--- src/rtl/imem_loader_if.sv ---
// Byte-stream handshake into the instruction-memory loader.
// Latency: none (pure wiring); Byte_Ready is driven by the loader.
// Backpressure: a byte transfers only on a cycle with Byte_Valid & Byte_Ready.
// Signals: Byte_In (stream byte), Byte_Valid (source has a byte), Byte_Ready (loader takes it).
interface imem_loader_if;
    logic [7:0] Byte_In;
    logic       Byte_Valid;
    logic       Byte_Ready;

    modport master (output Byte_In, output Byte_Valid, input Byte_Ready);
    modport slave  (input Byte_In, input Byte_Valid, output Byte_Ready);
endinterface

--- src/rtl/imem_loader.sv ---
// Programs the byte-addressed instruction RAM from a framed stream
// (count byte, 4*N data bytes MSB-first per word, XOR checksum byte)
// and holds the CPU in reset until a load finishes with a good checksum.
// Latency: RAM write strobe 1 cycle after each accepted data byte.
// Backpressure: Byte_Ready is high only while expecting count/data/checksum.
// Ports: Clk, Reset (async, active-high), Start (load pulse), bs (byte
// stream, slave side), Mem_We/Mem_Addr/Mem_Wdata (RAM write port),
// Word_Done/Last_Word (word progress), Cpu_Hold, Load_Done, Load_Err, Err_Code.
module imem_loader #(
    parameter int ADDR_WIDTH = 7,
    parameter int MAX_WORDS  = 32
) (
    input  logic                  Clk,
    input  logic                  Reset,
    input  logic                  Start,
    imem_loader_if.slave          bs,
    output logic                  Mem_We,
    output logic [ADDR_WIDTH-1:0] Mem_Addr,
    output logic [7:0]            Mem_Wdata,
    output logic                  Word_Done,
    output logic [31:0]           Last_Word,
    output logic                  Cpu_Hold,
    output logic                  Load_Done,
    output logic                  Load_Err,
    output logic [1:0]            Err_Code
);

    // Counter reaches 4*MAX_WORDS without wrapping.
    localparam int CW = $clog2(4 * MAX_WORDS + 1);

    typedef enum logic [2:0] {
        S_IDLE, S_COUNT, S_DATA, S_CHECK, S_DONE, S_ERROR
    } state_t;

    state_t          r_state, w_next;
    logic [7:0]      r_csum;
    logic [CW-1:0]   r_cnt;
    logic [CW-1:0]   r_last;     // index of the final data byte (4N-1)
    logic [23:0]     r_asm;      // first three bytes of the word in flight
    logic            w_rdy;
    logic            w_accept;
    logic            w_cnt_bad;

    assign w_rdy         = (r_state == S_COUNT) || (r_state == S_DATA) || (r_state == S_CHECK);
    assign bs.Byte_Ready = w_rdy;
    assign w_accept      = bs.Byte_Valid & w_rdy;
    assign w_cnt_bad     = (bs.Byte_In == 8'd0) || (bs.Byte_In > 8'(MAX_WORDS));

    always_ff @(posedge Clk or posedge Reset) begin
        if (Reset) r_state <= S_IDLE;
        else       r_state <= w_next;
    end

    always_comb begin
        w_next = r_state;
        case (r_state)
            S_IDLE:  if (Start) w_next = S_COUNT;
            S_COUNT: if (w_accept) w_next = w_cnt_bad ? S_ERROR : S_DATA;
            S_DATA:  if (w_accept && (r_cnt == r_last)) w_next = S_CHECK;
            S_CHECK: if (w_accept) w_next = (bs.Byte_In == r_csum) ? S_DONE : S_ERROR;
            S_DONE,
            S_ERROR: if (Start) w_next = S_COUNT;
            default: w_next = S_IDLE;
        endcase
    end

    always_ff @(posedge Clk or posedge Reset) begin
        if (Reset) begin
            Mem_We    <= 1'b0;
            Mem_Addr  <= '0;
            Mem_Wdata <= 8'd0;
            Word_Done <= 1'b0;
            Last_Word <= 32'd0;
            Cpu_Hold  <= 1'b1;
            Load_Done <= 1'b0;
            Load_Err  <= 1'b0;
            Err_Code  <= 2'd0;
            r_csum    <= 8'd0;
            r_cnt     <= '0;
            r_last    <= '0;
            r_asm     <= 24'd0;
        end else begin
            Mem_We    <= 1'b0;
            Word_Done <= 1'b0;
            case (r_state)
                S_IDLE: begin
                    r_csum    <= 8'd0;
                    r_cnt     <= '0;
                    Load_Done <= 1'b0;
                    Load_Err  <= 1'b0;
                    Err_Code  <= 2'd0;
                    Cpu_Hold  <= 1'b1;
                end
                S_COUNT: if (w_accept) begin
                    if (w_cnt_bad) begin
                        Load_Err <= 1'b1;
                        Err_Code <= 2'd1;
                    end else begin
                        r_csum <= bs.Byte_In;
                        r_cnt  <= '0;
                        r_last <= {bs.Byte_In[CW-3:0], 2'b00} - CW'(1);
                    end
                end
                S_DATA: if (w_accept) begin
                    Mem_We    <= 1'b1;
                    Mem_Addr  <= r_cnt[ADDR_WIDTH-1:0];
                    Mem_Wdata <= bs.Byte_In;
                    r_csum    <= r_csum ^ bs.Byte_In;
                    r_cnt     <= r_cnt + CW'(1);
                    r_asm     <= {r_asm[15:0], bs.Byte_In};
                    // Fourth byte of a word: publish the word alongside its write.
                    if (r_cnt[1:0] == 2'd3) begin
                        Last_Word <= {r_asm, bs.Byte_In};
                        Word_Done <= 1'b1;
                    end
                end
                S_CHECK: if (w_accept) begin
                    if (bs.Byte_In == r_csum) begin
                        Load_Done <= 1'b1;
                        Cpu_Hold  <= 1'b0;
                    end else begin
                        Load_Err <= 1'b1;
                        Err_Code <= 2'd2;
                    end
                end
                S_DONE, S_ERROR: if (Start) begin
                    Load_Done <= 1'b0;
                    Load_Err  <= 1'b0;
                    Err_Code  <= 2'd0;
                    Cpu_Hold  <= 1'b1;
                end
                default: ;
            endcase
        end
    end

endmodule
--- src/flat_wrapper.sv ---
// flat-port wrapper written by rule: the top's interface ports become plain ports
module imem_loader_flat 
#(
    parameter int ADDR_WIDTH = 7,
    parameter int MAX_WORDS  = 32
)
  (Clk, Reset, Start, Mem_We, Mem_Addr, Mem_Wdata, Word_Done, Last_Word, Cpu_Hold, Load_Done, Load_Err, Err_Code, bs_Byte_In, bs_Byte_Valid, bs_Byte_Ready);
  imem_loader_if bs_i ();
  input  logic Clk;
  input  logic Reset;
  input  logic Start;
  output logic Mem_We;
  output logic [ADDR_WIDTH-1:0] Mem_Addr;
  output logic [7:0] Mem_Wdata;
  output logic Word_Done;
  output logic [31:0] Last_Word;
  output logic Cpu_Hold;
  output logic Load_Done;
  output logic Load_Err;
  output logic [1:0] Err_Code;
  input wire logic [$bits(bs_i.Byte_In)-1:0] bs_Byte_In;
  input wire logic [$bits(bs_i.Byte_Valid)-1:0] bs_Byte_Valid;
  output wire logic [$bits(bs_i.Byte_Ready)-1:0] bs_Byte_Ready;
  assign bs_i.Byte_In = bs_Byte_In;
  assign bs_i.Byte_Valid = bs_Byte_Valid;
  assign bs_Byte_Ready = bs_i.Byte_Ready;
  imem_loader #(.ADDR_WIDTH(ADDR_WIDTH), .MAX_WORDS(MAX_WORDS)) u_core (.Clk(Clk), .Reset(Reset), .Start(Start), .bs(bs_i), .Mem_We(Mem_We), .Mem_Addr(Mem_Addr), .Mem_Wdata(Mem_Wdata), .Word_Done(Word_Done), .Last_Word(Last_Word), .Cpu_Hold(Cpu_Hold), .Load_Done(Load_Done), .Load_Err(Load_Err), .Err_Code(Err_Code));
endmodule
--- config.mk ---
export PLATFORM = asap7
export DESIGN_NAME = imem_loader_flat
export DESIGN_NICKNAME = d
export VERILOG_FILES = /design/src/rtl/imem_loader_if.sv /design/src/rtl/imem_loader.sv /design/src/flat_wrapper.sv
export SDC_FILE = /design/constraint.sdc
export NUM_CORES = 1
export LEC_CHECK = 0
export BUFFER_PORTS_ARGS = -buffer_cell BUFx2_ASAP7_75t_R
export CORE_MARGIN = 1.2
export CORE_UTILIZATION = 59
export CORNER = WC
export DETAILED_ROUTE_END_ITERATION = 7
export PLACE_DENSITY = 0.82
export REMOVE_ABC_BUFFERS = 1
export SYNTH_ARGS = -nofsm -noshare
export SYNTH_HDL_FRONTEND = slang
export SYNTH_SLANG_ARGS = --single-unit
export TNS_END_PERCENT = 100
--- constraint.sdc ---
# times in ps, capacitances in fF
create_clock -name Clk -period 680 [get_ports Clk]
set_clock_uncertainty 10 [all_clocks]
set_input_delay 34 -clock Clk [delete_from_list [all_inputs] [get_ports Clk]]
set_output_delay 34 -clock Clk [all_outputs]
set_load 10 [all_outputs]
--- asap7_excerpts/config.mk ---
# From asap7/config.mk (excerpt)
# A value set with ?= is a default, which the design's own settings replace.
export DONT_USE_CELLS          = *x1p*_ASAP7* *xp*_ASAP7*
export DONT_USE_CELLS          += SDF* ICG*
export IO_PLACER_H             ?= M4
export IO_PLACER_V             ?= M5
export MIN_ROUTING_LAYER       ?= M2
export MIN_CLK_ROUTING_LAYER   ?= M4
export MAX_ROUTING_LAYER       ?= M7
--- asap7_excerpts/tech.lef ---
# From asap7/lef/asap7_tech_1x_201209.lef (excerpt)
LAYER M1
  TYPE ROUTING ;
  DIRECTION VERTICAL ;
  PITCH 0.036 ;
  WIDTH 0.018 ;
END M1
LAYER M2
  TYPE ROUTING ;
  DIRECTION HORIZONTAL ;
  WIDTH 0.018 ;
  PITCH 0.045 0.036 ;
END M2
LAYER M3
  TYPE ROUTING ;
  DIRECTION VERTICAL ;
  PITCH 0.036 ;
  WIDTH 0.018 ;
END M3
LAYER M4
  TYPE ROUTING ;
  DIRECTION HORIZONTAL ;
  PITCH 0.048 ;
  WIDTH 0.024 ;
END M4
LAYER M5
  TYPE ROUTING ;
  DIRECTION VERTICAL ;
  PITCH 0.048 ;
  WIDTH 0.024 ;
END M5
LAYER M6
  TYPE ROUTING ;
  DIRECTION HORIZONTAL ;
  PITCH 0.064 ;
  WIDTH 0.032 ;
END M6
LAYER M7
  TYPE ROUTING ;
  DIRECTION VERTICAL ;
  PITCH 0.064 ;
  WIDTH 0.032 ;
  TYPE ROUTING ;
  DIRECTION VERTICAL ;
END M7
# From asap7/lef/asap7sc7p5t_28_R_1x_220121a.lef (excerpt)
SITE asap7sc7p5t
  CLASS CORE ;
  SIZE 0.054 BY 0.270 ;
END asap7sc7p5t
--- asap7_excerpts/setRC.tcl ---
# From asap7/setRC.tcl (excerpt)
# Resistance in kohm and capacitance in fF, per um of wire. Final timing uses extracted values instead.
set_layer_rc -layer M2 -resistance 4.62311E-02 -capacitance 1.84542E-01
set_layer_rc -layer M3 -resistance 3.63251E-02 -capacitance 1.53955E-01
set_layer_rc -layer M4 -resistance 2.03083E-02 -capacitance 1.89434E-01
set_layer_rc -layer M5 -resistance 1.93005E-02 -capacitance 1.71593E-01
set_layer_rc -layer M6 -resistance 1.18619E-02 -capacitance 1.76146E-01
set_layer_rc -layer M7 -resistance 1.25311E-02 -capacitance 1.47030E-01
set_wire_rc -signal -resistance 3.23151E-02 -capacitance 1.73323E-01
set_wire_rc -clock -resistance 5.13971E-02 -capacitance 1.44549E-01
--- asap7_excerpts/cells.lib ---
/* Excerpt of the cell library that the flow read, with its values unchanged. It holds, for a
   selection of cell families, the type with the most total area after synthesis of run 1. Some
   cells of the worst setup path after synthesis of run 1 are included. Some of that path's arcs
   have their delay table, in full. All files have the units and conditions of the first. Other
   cells, attributes and tables are omitted. */
/* asap7/lib/NLDM/asap7sc7p5t_AO_RVT_SS_nldm_211120.lib.gz */
library (asap7sc7p5t_AO_RVT_SS_nldm_211120) {
  delay_model : table_lookup;
  capacitive_load_unit (1,ff);
  leakage_power_unit : "1pW";
  time_unit : "1ps";
  voltage_unit : "1V";
  input_threshold_pct_fall : 50;
  input_threshold_pct_rise : 50;
  nom_temperature : 100;
  nom_voltage : 0.63;
  output_threshold_pct_fall : 50;
  output_threshold_pct_rise : 50;
  slew_lower_threshold_pct_fall : 10;
  slew_lower_threshold_pct_rise : 10;
  slew_upper_threshold_pct_fall : 90;
  slew_upper_threshold_pct_rise : 90;
  operating_conditions (PVT_0P63V_100C) {
    process : 1;
    temperature : 100;
    voltage : 0.63;
  }
  cell (AOI21x1_ASAP7_75t_R) {
    area : 0.11664;
    leakage_power () {
      value : 1808.77;
    }
    pin (Y) {
      direction : output;
      function : "(!A1 * !B) + (!A2 * !B)";
    }
    pin (A1) {
      direction : input;
      capacitance : 1.02945;
      rise_capacitance : 1.02081;
      fall_capacitance : 1.02945;
    }
    pin (A2) {
      direction : input;
      capacitance : 0.885352;
      rise_capacitance : 0.885352;
      fall_capacitance : 0.883103;
    }
    pin (B) {
      direction : input;
      capacitance : 1.06635;
      rise_capacitance : 1.06635;
      fall_capacitance : 1.06424;
    }
  }
}
/* asap7/lib/NLDM/asap7sc7p5t_INVBUF_RVT_SS_nldm_220122.lib.gz */
library (asap7sc7p5t_INVBUF_RVT_SS_nldm_211120) {
  lu_table_template (delay_template_7x7_x1) {
    variable_1 : input_net_transition;
    variable_2 : total_output_net_capacitance;
  }
  cell (BUFx2_ASAP7_75t_R) {
    area : 0.0729;
    pin (Y) {
      direction : output;
      function : "A";
      timing () {
        related_pin : "A";
        timing_sense : positive_unate;
        timing_type : combinational;
        cell_fall (delay_template_7x7_x1) {
          index_1 ("5, 10, 20, 40, 80, 160, 320");
          index_2 ("1.44, 2.88, 5.76, 11.52, 23.04, 46.08, 92.16");
          values ( \
            "27.6902, 32.3373, 40.2369, 54.6986, 82.7959, 138.678, 250.223", \
            "29.3422, 33.9744, 41.8852, 56.3616, 84.4575, 140.361, 251.908", \
            "32.9584, 37.607, 45.5072, 60.0092, 88.1342, 144.035, 255.588", \
            "39.9892, 44.6455, 52.5143, 66.8659, 94.9252, 150.788, 262.339", \
            "51.0861, 56.051, 64.2226, 78.8034, 106.827, 162.144, 273.686", \
            "65.5947, 71.0918, 79.6918, 94.6481, 122.853, 178.479, 288.892", \
            "84.2326, 90.3932, 99.7744, 115.247, 143.56, 199.475, 310.949" \
          );
        }
      }
    }
    pin (A) {
      direction : input;
      capacitance : 0.5065;
      rise_capacitance : 0.5065;
      fall_capacitance : 0.506375;
    }
  }
}
/* asap7/lib/NLDM/asap7sc7p5t_OA_RVT_SS_nldm_211120.lib.gz */
library (asap7sc7p5t_OA_RVT_SS_nldm_211120) {
  cell (OA21x2_ASAP7_75t_R) {
    area : 0.10206;
    leakage_power () {
      value : 2495.68;
    }
    pin (Y) {
      direction : output;
      function : "(A1 * B) + (A2 * B)";
    }
    pin (A1) {
      direction : input;
      capacitance : 0.513005;
      rise_capacitance : 0.508331;
      fall_capacitance : 0.513005;
    }
    pin (A2) {
      direction : input;
      capacitance : 0.542924;
      rise_capacitance : 0.542924;
      fall_capacitance : 0.542145;
    }
    pin (B) {
      direction : input;
      capacitance : 0.531608;
      rise_capacitance : 0.531608;
      fall_capacitance : 0.525547;
    }
  }
}
/* asap7/lib/NLDM/asap7sc7p5t_SEQ_RVT_SS_nldm_220123.lib */
library (asap7sc7p5t_SEQ_RVT_SS_nldm_220123) {
  cell (DFFASRHQNx1_ASAP7_75t_R) {
    area : 0.37908;
    leakage_power () {
      value : 4004.39;
    }
    pin (QN) {
      direction : output;
      function : "IQN";
    }
    pin (CLK) {
      direction : input;
      capacitance : 0.433982;
      rise_capacitance : 0.433982;
      fall_capacitance : 0.433396;
    }
    pin (D) {
      direction : input;
      capacitance : 0.527811;
      rise_capacitance : 0.527811;
      fall_capacitance : 0.521693;
    }
    pin (RESETN) {
      direction : input;
      capacitance : 0.704025;
      rise_capacitance : 0.704025;
      fall_capacitance : 0.701066;
    }
    pin (SETN) {
      direction : input;
      capacitance : 1.02641;
      rise_capacitance : 1.02641;
      fall_capacitance : 1.0259;
    }
    ff (IQN,IQNN) {
      clear : "!SETN";
      clocked_on : "CLK";
      next_state : "!D";
      preset : "!RESETN";
    }
  }
}
/* asap7/lib/NLDM/asap7sc7p5t_SIMPLE_RVT_SS_nldm_211120.lib.gz */
library (asap7sc7p5t_SIMPLE_RVT_SS_nldm_211120) {
  lu_table_template (delay_template_7x7_x1) {
    variable_1 : input_net_transition;
    variable_2 : total_output_net_capacitance;
  }
  cell (AND3x1_ASAP7_75t_R) {
    area : 0.08748;
    pin (Y) {
      direction : output;
      function : "(A * B * C)";
      timing () {
        related_pin : "A";
        timing_sense : positive_unate;
        timing_type : combinational;
        cell_fall (delay_template_7x7_x1) {
          index_1 ("5, 10, 20, 40, 80, 160, 320");
          index_2 ("0.72, 1.44, 2.88, 5.76, 11.52, 23.04, 46.08");
          values ( \
            "20.3433, 24.3182, 31.5829, 45.6314, 73.5266, 129.198, 240.483", \
            "22.1466, 26.0418, 33.3103, 47.3759, 75.2738, 130.938, 242.223", \
            "25.5733, 29.5653, 36.8528, 50.918, 78.8124, 134.488, 245.773", \
            "31.5268, 35.6471, 42.928, 56.9762, 84.9954, 140.314, 251.56", \
            "39.0155, 43.3676, 50.9563, 65.2074, 92.8051, 148.729, 260.008", \
            "48.3919, 53.1003, 61.0556, 75.4453, 103.541, 159.415, 270.581", \
            "59.8164, 65.1734, 73.7563, 88.4899, 116.659, 172.32, 283.826" \
          );
        }
      }
    }
    pin (A) {
      direction : input;
      capacitance : 0.548668;
      rise_capacitance : 0.547046;
      fall_capacitance : 0.548668;
    }
    pin (B) {
      direction : input;
      capacitance : 0.511133;
      rise_capacitance : 0.511133;
      fall_capacitance : 0.501984;
    }
    pin (C) {
      direction : input;
      capacitance : 0.510343;
      rise_capacitance : 0.510343;
      fall_capacitance : 0.499426;
    }
  }
  cell (NAND2x2_ASAP7_75t_R) {
    area : 0.1458;
    pin (Y) {
      direction : output;
      function : "(!A) + (!B)";
      timing () {
        related_pin : "B";
        timing_sense : negative_unate;
        timing_type : combinational;
        cell_rise (delay_template_7x7_x1) {
          index_1 ("5, 10, 20, 40, 80, 160, 320");
          index_2 ("1.44, 2.88, 5.76, 11.52, 23.04, 46.08, 92.16");
          values ( \
            "12.5531, 17.464, 26.9056, 45.491, 82.4488, 156.264, 303.832", \
            "14.2328, 19.1879, 28.5666, 47.2106, 84.1938, 158.037, 305.62", \
            "17.7064, 22.496, 32.0957, 50.7864, 87.796, 161.614, 309.143", \
            "23.2688, 29.5775, 39.4848, 58.0699, 95.0399, 168.9, 316.62", \
            "31.0298, 39.5017, 52.8463, 73.075, 109.878, 183.916, 331.318", \
            "41.5587, 53.3511, 71.7059, 99.4374, 140.659, 214.052, 361.348", \
            "56.8336, 72.1431, 97.1598, 135.037, 192.07, 276.073, 422.826" \
          );
        }
      }
    }
    pin (A) {
      direction : input;
      capacitance : 1.79122;
      rise_capacitance : 1.79122;
      fall_capacitance : 1.73033;
    }
    pin (B) {
      direction : input;
      capacitance : 1.91095;
      rise_capacitance : 1.91095;
      fall_capacitance : 1.90864;
    }
  }
}
* Word level (Yosys, flattened, before mapping)
Index checks and enable logic that the tools add are counted.
** Storage, ports and cells
- Register bits after elaboration :: 105
- Bits of input ports :: 12
- Word-level logic and storage cells :: 95
** Operators by class
- $add $sub $neg :: 2
- $lt $le $gt $ge :: 1
- Eq/ne operators :: 18
- Mux-type cells :: 39
- Bitwise operators :: 3
- Reductions and logical operators :: 18
** Operators with widths (number)
- $mux 8 :: 6
- $pmux 8 s3 :: 2
- $eq 8x8->1 :: 2
- $mux 1 :: 16
- $mux 3 :: 5
- $pmux 3 s4 :: 1
- $reduce_and 4->1 :: 3
- $mux 2 :: 5
- $ne 2x1->1 const B :: 5
- $ne 2x2->1 const B :: 5
- $add 8x1->8 const B :: 1
- $gt 8x6->1 const B :: 1
- $logic_not 8->1 :: 1
- $pmux 2 s4 :: 1
- $sub 8x1->8 const B :: 1
- $xor 8x8->8 :: 1
- $eq 3x2->1 const B :: 2
- $eq 3x3->1 const B :: 2
- $pmux 1 s3 :: 2
- $reduce_and 3->1 :: 2
- $reduce_and 6->1 :: 1
- $reduce_bool 3->1 :: 2
- $pmux 1 s4 :: 1
- $reduce_bool 4->1 :: 1
- other kinds (10) :: 12

* Depth between registers and ports, before layout
Gate-level depths: netlist of run 1.
- Depth after elaboration :: 7
- Mapped depth :: 9
- Depth with buffers taken out :: 6

* Worst setup path before layout of run 1
Ideal clock, no wire load.
- Kind :: reg2reg
- Start point :: reg u_core.r_state[2]
- End point :: reg u_core.Last_Word[3]
- Setup time :: 34.3 ps
- Arrival time :: 415.8 ps
- Required time :: 635.7 ps
- Setup slack :: 220.0 ps
- Stages on the path, launching flop included :: 8
- Clock period less this slack :: 460.0 ps
- Path through :: DFFASRHQNx1 > BUFx2 > AND3x1 > NAND2x2 > INVx1 > NAND2x1 > BUFx2 > OA21x2
** Between the ends
- Cells in the longest elaborated chain, start to end :: 5
** Ends and longest elaborated chain
- start: declaration :: RTL line imem_loader.sv:35 : state_t r_state, w_next;
- start signal: assignment :: RTL line imem_loader.sv:51 : else r_state <= w_next;
- $eq 3x1->1 or $eq 3x2->1 (tied branches) :: RTL line imem_loader.sv:44, imem_loader.sv:85
- $logic_or 1x1->1 (2 in a row) :: RTL line imem_loader.sv:44 : assign w_rdy = (r_state == S_COUNT) || (r_state == S_DATA) || (r_state == S_CHECK);
- $and 1x1->1 :: RTL line imem_loader.sv:46 : assign w_accept = bs.Byte_Valid & w_rdy;
- $reduce_and 3->1 (no source line) (*)
- end signal: assignment :: RTL line imem_loader.sv:113 : Last_Word <= {r_asm, bs.Byte_In};
- end: declaration :: RTL line imem_loader.sv:21 : output logic [31:0] Last_Word,
Mark *: on every way between the ends. The rest lies on a longest branch, timed or not.
A chain may end at the register's enable or synchronous reset.

* Worst setup path after layout of run 1
- Start point :: reg u_core.r_state[2]
- End point :: reg u_core.r_cnt[2]
** Between the ends
- Cells in the longest elaborated chain, start to end :: 6
** Ends and longest elaborated chain
- $eq 3x1->1 or $eq 3x2->1 (tied branches) :: RTL line imem_loader.sv:44, imem_loader.sv:85
- $logic_or 1x1->1 (2 in a row) :: RTL line imem_loader.sv:44
- $and 1x1->1 :: RTL line imem_loader.sv:46
- $ne 2x1->1 (no source line)
- $reduce_and 4->1 (no source line)
- end signal: assignment :: RTL line imem_loader.sv:109 : r_cnt <= r_cnt + CW'(1);
- end: declaration :: RTL line imem_loader.sv:37 : logic [CW-1:0] r_cnt;
Several ways; a longest one is shown, not always the timed one.

* Use of the excerpt's cells after synthesis of run 1
** Cells by type
- DFFASRHQNx1 :: number 96, area 36.392 um2
- AOI21x1 :: number 41, area 4.782 um2
- OA21x2 :: number 45, area 4.593 um2
- AND3x1 :: number 45, area 3.937 um2
- BUFx2 :: number 45, area 3.280 um2
- NAND2x2 :: number 1, area 0.146 um2
- other types (23) :: number 227, area 19.246 um2
- all cells :: number 500, area 72.375 um2

* Slew, load and delay along the worst setup path after synthesis of run 1
Ideal clock, no wire load.
** Launch
- Kind :: reg2reg
- Clock arrival at the launching flip-flop :: 0.0 ps
** Arcs
- DFFASRHQNx1 :: arc CLK->QN, edges rise->fall, input slew 0.0 ps, load 1.08 fF, cell delay 83.2 ps
- BUFx2 :: arc A->Y, edges fall->fall, input slew 40.0 ps, load 5.21 fF, cell delay 51.0 ps
- AND3x1 :: arc A->Y, edges fall->fall, input slew 33.1 ps, load 2.42 fF, cell delay 38.5 ps
- NAND2x2 :: arc B->Y, edges fall->rise, input slew 28.9 ps, load 6.35 fF, cell delay 37.3 ps
- INVx1 :: arc A->Y, edges rise->fall, input slew 55.5 ps, load 5.44 fF, cell delay 50.2 ps
- NAND2x1 :: arc A->Y, edges fall->rise, input slew 62.6 ps, load 3.15 fF, cell delay 51.9 ps
- BUFx2 :: arc A->Y, edges rise->rise, input slew 64.1 ps, load 7.14 fF, cell delay 62.5 ps
- OA21x2 :: arc A2->Y, edges rise->rise, input slew 56.7 ps, load 0.53 fF, cell delay 41.2 ps
** End of the path
- Arrival time :: 415.8 ps
- Required time :: 635.7 ps
- Setup slack :: 220.0 ps

==> impl_metrics.yaml, run 1 <==
critical_path:
  critPathLaunchType: "flip-flop"
  cp.arrival_ps: 606
  r2r_start: "u_core.r_state[2]$_DFFE_PP0P_"
  endpoint: "u_core.r_cnt[2]$_DFFE_PP0P_"
  required_ps: 727
  path_cells: "INVx1 > OR3x1 > AO21x1 > OA211x2 > OAI22x1"
  cp_slowest_cell: "DFFASRHQNx1"
  cp_top_family: "compound AO/OA/AOI/OAI gates"
  cp.depth: 5
  worstReg2RegEnd: "u_core.r_cnt[2]$_DFFE_PP0P_"
  crit_buf_inv: 1
  slowest_delay_ps: 141
  reg2reg_depth: 5
  criticalPathCategory: "reg2reg"
  setup.worst_path.end_class: "flip-flop"
  crit_fanout: 17
  r2r_slack_ps: 121
  crit_start: "u_core.r_state[2]$_DFFE_PP0P_"
synth:
  synthDominantCellAreaShare: 0.503
  synth_area_leader_cell: "DFFASRHQNx1"
  synth_cell_types: 29
  synth_warnings: 1
  synthTopCellsByArea: "DFFASRHQNx1 50%, AOI21x1 6.6%, OA21x2 6.3%"
  syn_avg_cell_area_sq_um: 0.145
  ys_ff_latch: 96
  synthesis.area_sq_um: 72.4
  seq_area_frac_synth: 0.503
  syn_inst: 500
clock_network:
  clk_latency_ps: 95
  cts_sinks: 96
  cts_made_buffers: 9
  clkTransAtPathRegs_ps: 40
  htree_num_levels: 3
  cts-root-buf: "BUFx4"
  cts_setup_buffers: 0
  cts_hold_buffers: 17
  max-clock-path-buffers: 2
  cts_resized: 0
  cts_tree: "done"
global_routing:
  grt_usage: 0.0890
  overflow: 0
  grt_max_degree: 51
  grt_pass1_vias: 4469
  grt_first_pass_wirelength_microns: 2150
placement:
  dpl.hpwl_microns: 891
  placed_cells: 698
  gp_congestion: 0.559
  port_buffers: 66
  placedInstanceArea_sq_um: 80.1
route:
  drt_pass1_iterations: 4
  wl_microns: 1300
  drt_iter0_drc: 147
  post-route-drc-count: 0
  routedWlPerCell_microns: 1.78
  ant_nets: 0
  viasPerCell: 6.79
  routed-via-count: 4970
timing:
  worst_slew_pin_slew_ps: 253
  finalSetupViolCount: 0
  min_period_ps: 559
  relSlewSlack: 0.210
  tns_ps: 0
  hold_violations: 0
  drv_slew: 0
  rsz0062_at_grt: "false"
  fmax_mhz: 1790
  post-route-period-util: 0.822
pwr:
  ir_drop_mv: 2.41
  p_per_area_nw_per_um2: 5000
  p_leak_nw: 813
  power.total_w: 0.000414
floorplanning:
  rows: 40
  coreArea_sq_um: 119
  io_pins: 67
  die_y_microns: 13.5
  dieArea_sq_um: 182
  start_util: 0.608
  fp.dieW_microns: 13.5
worst_hold_path:
  min_from: "bs_Byte_In[5]"
  min_path_type: "in2reg"
final_layout:
  n_antenna_cell: 0
  fin_area_sq_um: 82.9
  drive_above_1_share: 0.287
  multiInputGateArea_sq_um: 28.4
  syn2layout_area_growth_pct: 14.6
  fillers: 611
  final_cells: 732
  nets: 659
  fin_util: 0.697
  seq_area_sq_um: 36.4
  final_cell_mix: "96 x DFFASRHQNx1, 96 x TIEHIx1, 91 x BUFx2, 75 x INVx1"
flow_run:
  cap_violations: 0
outcome:
  outcome: "finished, final reports clean"
[sequential cells by signal, summed over array words and instances (netlist names), 3 cells and up]
name / flops
u_core.Last_Word: 32
u_core.Mem_Addr: 7
u_core.Mem_Wdata: 7
u_core.r_asm: 17
u_core.r_cnt: 8
u_core.r_csum: 8
u_core.r_last: 7
u_core.r_state: 3
[routing by layer]
layer  track usage  share of wire  vias to the layer above  routed length [microns]
M1               -              -                     1834                        -
M2           0.204           0.34                     2711                      437
M3           0.183           0.51                      379                      664
M4          0.0212           0.12                       46                      160
M5          0.0288          0.030                        0                       39
M6               0              0                        0                        0
M7               0              0                        -                        0
[worst min-delay path, cell delays in order]
cell    delay [ps]
BUFx2           23
BUFx2           38
OA21x2          40
[Yosys cell counts]
cell,count
AND2x2,6
AND2x4,1
AND3x1,45
AND4x1,3
AO21x1,33
AO221x1,1
AO32x1,11
AO33x2,1
AOI21x1,41
BUFx12f,1
BUFx2,45
BUFx6f,4
DFFASRHQNx1,96
INVx1,77
NAND2x1,31
NAND2x2,1
NOR2x1,7
OA211x2,5
OA21x2,45
OA22x2,1
OAI21x1,4
OAI22x1,4
OR2x2,2
OR3x1,11
OR4x1,5
OR5x1,2
TIEHIx1,1
XNOR2x2,9
XOR2x2,7
[per-stage QoR]
stage | setup WS, ps | hold WS (ps)
after floorplan | -382 | 37.8
after global placement | 146 | 72.7
after detailed placement | 132 | 73.2
after CTS | 126 | 0.0196
after global routing | 107 | 0.121
final | 121 | 2.59
[kinds of logic (layout without fill, tap and decap cells)]
group | Yosys count | count (layout) | share of synthesized area
xor+xnor | 16 | 16 | 0.0355
other cells | 1 | 96 | 0.000604
compound gates | 146 | 146 | 0.216
simple gates | 114 | 114 | 0.142
buf+inv | 127 | 184 | 0.104
flops | 96 | 96 | 0.503
[power by group]
group	switching (W)	leakage (nW)	internal, W
clock	0.0000427	22.7	0.0000236
combinational	0.000104	551	0.0000773
sequential	0.0000214	239	0.000145
[layout make-up]
| type | instances | area share |
|---|---|---|
| Sequential cell | 96 | 0.439 |
| Multi-Input combinational cell | 276 | 0.343 |
| Timing Repair Buffer | 91 | 0.0804 |
| Tie cell | 96 | 0.0506 |
| Inverter | 77 | 0.0413 |
| Tap cell | 80 | 0.0281 |
| Clock buffer | 11 | 0.0128 |
| Clock inverter | 5 | 0.00475 |
[how the worst min path moves through the flow]
stage	to	cells past startpoint
after floorplan	u_core.r_csum[0]$_DFFE_PP0P_	1
after global placement	u_core.r_asm[17]$_DFFE_PP0P_	1
after detailed placement	u_core.r_asm[17]$_DFFE_PP0P_	1
after CTS	u_core.Last_Word[5]$_DFFE_PP0P_	3
after global routing	u_core.Last_Word[5]$_DFFE_PP0P_	3
final	u_core.Last_Word[5]$_DFFE_PP0P_	3
(Power assumes the default switching activity.)
==> run 2: changes to the inputs <==
==> constraint.sdc (replaced) <==
# times in ps, capacitances in fF
create_clock -name Clk -period 550 [get_ports Clk]
set_clock_uncertainty 10 [all_clocks]
set_input_delay 27.5 -clock Clk [delete_from_list [all_inputs] [get_ports Clk]]
set_output_delay 27.5 -clock Clk [all_outputs]
set_load 10 [all_outputs]
==> impl_metrics.yaml, run 2 (synthesized netlist as in run 1, its figures left out) <==
clock_network:
  cts_resized: 0
  max-clock-path-buffers: 2
  cts_made_buffers: 9
  cts_setup_buffers: 0
  clkTransAtPathRegs_ps: 44
  cts_tree: "done"
  htree_num_levels: 3
  cts_sinks: 96
  cts-root-buf: "BUFx4"
  clk_latency_ps: 95
final_layout:
  final_cell_mix: "97 x BUFx2, 96 x DFFASRHQNx1, 96 x TIEHIx1, 75 x INVx1"
  regMostFlops: "u_core.Last_Word"
  nets: 668
  syn2layout_area_growth_pct: 16.5
  largest_register_ffs: 32
  drive_above_1_share: 0.297
  final_common_cell: "BUFx2"
  n_antenna_cell: 0
  largestRegisters: "u_core.Last_Word (32), u_core.r_asm (17)"
timing:
  post-route-period-util: 0.883
  drv_slew: 0
  relSlewSlack: 0.297
  rsz0062_at_grt: "false"
  hold_slack_ps: 9.69
  tns_ps: 0
  worst_slew_pin_slew_ps: 225
  finalSetupViolCount: 0
  fmax_mhz: 2060
  hold_violations: 0
  min_period_ps: 486
route:
  drt_pass1_iterations: 4
  wl_microns: 1330
  ant_nets: 0
  viasPerCell: 6.67
  routedWlPerCell_microns: 1.79
  m3_length_microns: 694
  drt_iter0_drc: 136
  post-route-drc-count: 0
  m4_length_microns: 157
  routed-via-count: 4940
  wl_m2_microns: 444
global_routing:
  grt_usage: 0.0927
  grt_pass1_vias: 4536
  overflow: 0
  grt_max_degree: 61
  grt_first_pass_wirelength_microns: 2220
floorplanning:
  die_y_microns: 13.5
  rows: 40
  start_util: 0.608
  coreArea_sq_um: 119
  io_pins: 67
  fp.dieW_microns: 13.5
  dieArea_sq_um: 182
worst_hold_path:
  min_path_type: "in2async"
critical_path:
  critPathLaunchType: "flip-flop"
  setup.worst_path.end_class: "flip-flop"
  crit_fanout: 15
  required_ps: 607
  cp.arrival_ps: 543
  criticalPathCategory: "reg2reg"
placement:
  gp_congestion: 0.573
  dpl.hpwl_microns: 923
  port_buffers: 66
pwr:
  p_leak_nw: 836
  p_per_area_nw_per_um2: 6290
  ir_drop_mv: 3.25
  power.total_w: 0.000530
outcome:
  outcome: "finished, final reports clean"
flow_run:
  cap_violations: 0
## run 2: path summary, 6_finish.rpt
kind                                                     from  cells after the start                           end  slack [ps]
worst min register to register   u_core.r_asm[20]$_DFFE_PP0P_                      1  u_core.r_asm[20]$_DFFE_PP0P_          71
max in group asynchronous                               Reset                      5  u_core.r_csum[1]$_DFFE_PP0P_         342
worst max-delay path            u_core.r_state[2]$_DFFE_PP0P_                      6  u_core.r_csum[0]$_DFFE_PP0P_          64
worst min-delay path                                    Reset                      4       u_core.Mem_We$_DFF_PP0_          10
min in group Clk                                bs_Byte_In[6]                      5  u_core.r_csum[6]$_DFFE_PP0P_          18
worst max register to register  u_core.r_state[2]$_DFFE_PP0P_                      6  u_core.r_csum[0]$_DFFE_PP0P_          64
## run 2: routing by layer
layer	vias to the layer above	GRT usage	share of wire
M7	-	0	0
M6	0	0	0
M5	0	0.0272	0.026
M4	41	0.0230	0.12
M3	339	0.192	0.52
M2	2708	0.213	0.33
M1	1852	-	-
## run 2: worst max-delay path, stage by stage, from the launching register on
cell	delay, ps
DFFASRHQNx1	139
INVx1	34
BUFx2	51
OR3x1	100
OA21x2	62
NAND2x1	16
AO32x1	44
## run 2: through the flow
step / cell area [sq um] / std cells / utilization / worst slack [ps]
2_1_floorplan: 72.4 / 545 / - / -512
3_3_place_gp: 80.7 / 705 / 0.679 / 72.4
3_5_place_dp: 80.7 / 705 / 0.679 / 68.9
4_1_cts: 84.1 / 739 / 0.707 / 68.7
5_1_grt: 84.3 / 741 / 0.708 / 51.1
6_report: 84.3 / 741 / 0.708 / 64.3
## run 2: layout make-up
cell class,count,area (sq um)
flip-flops and latches,96,36.4
fillers,632,34.7
multi-input cells,276,28.4
repair buffers,100,7.39
tie cells,96,4.20
inverters,77,3.43
well taps,80,2.33
clock buffers,12,1.50
clock inverters,4,0.598
## run 2: power breakdown
group          leakage [nW]  internal (W)  switching [W]
sequential              239      0.000179      0.0000256
combinational           564     0.0000972       0.000129
clock                  33.1     0.0000434      0.0000555
total                   836      0.000319       0.000210
## run 2: timing repair
action                     CTS  global route
hold buffers                18             2
hold endpoints to repair    82             4
setup endpoints to repair    0             0
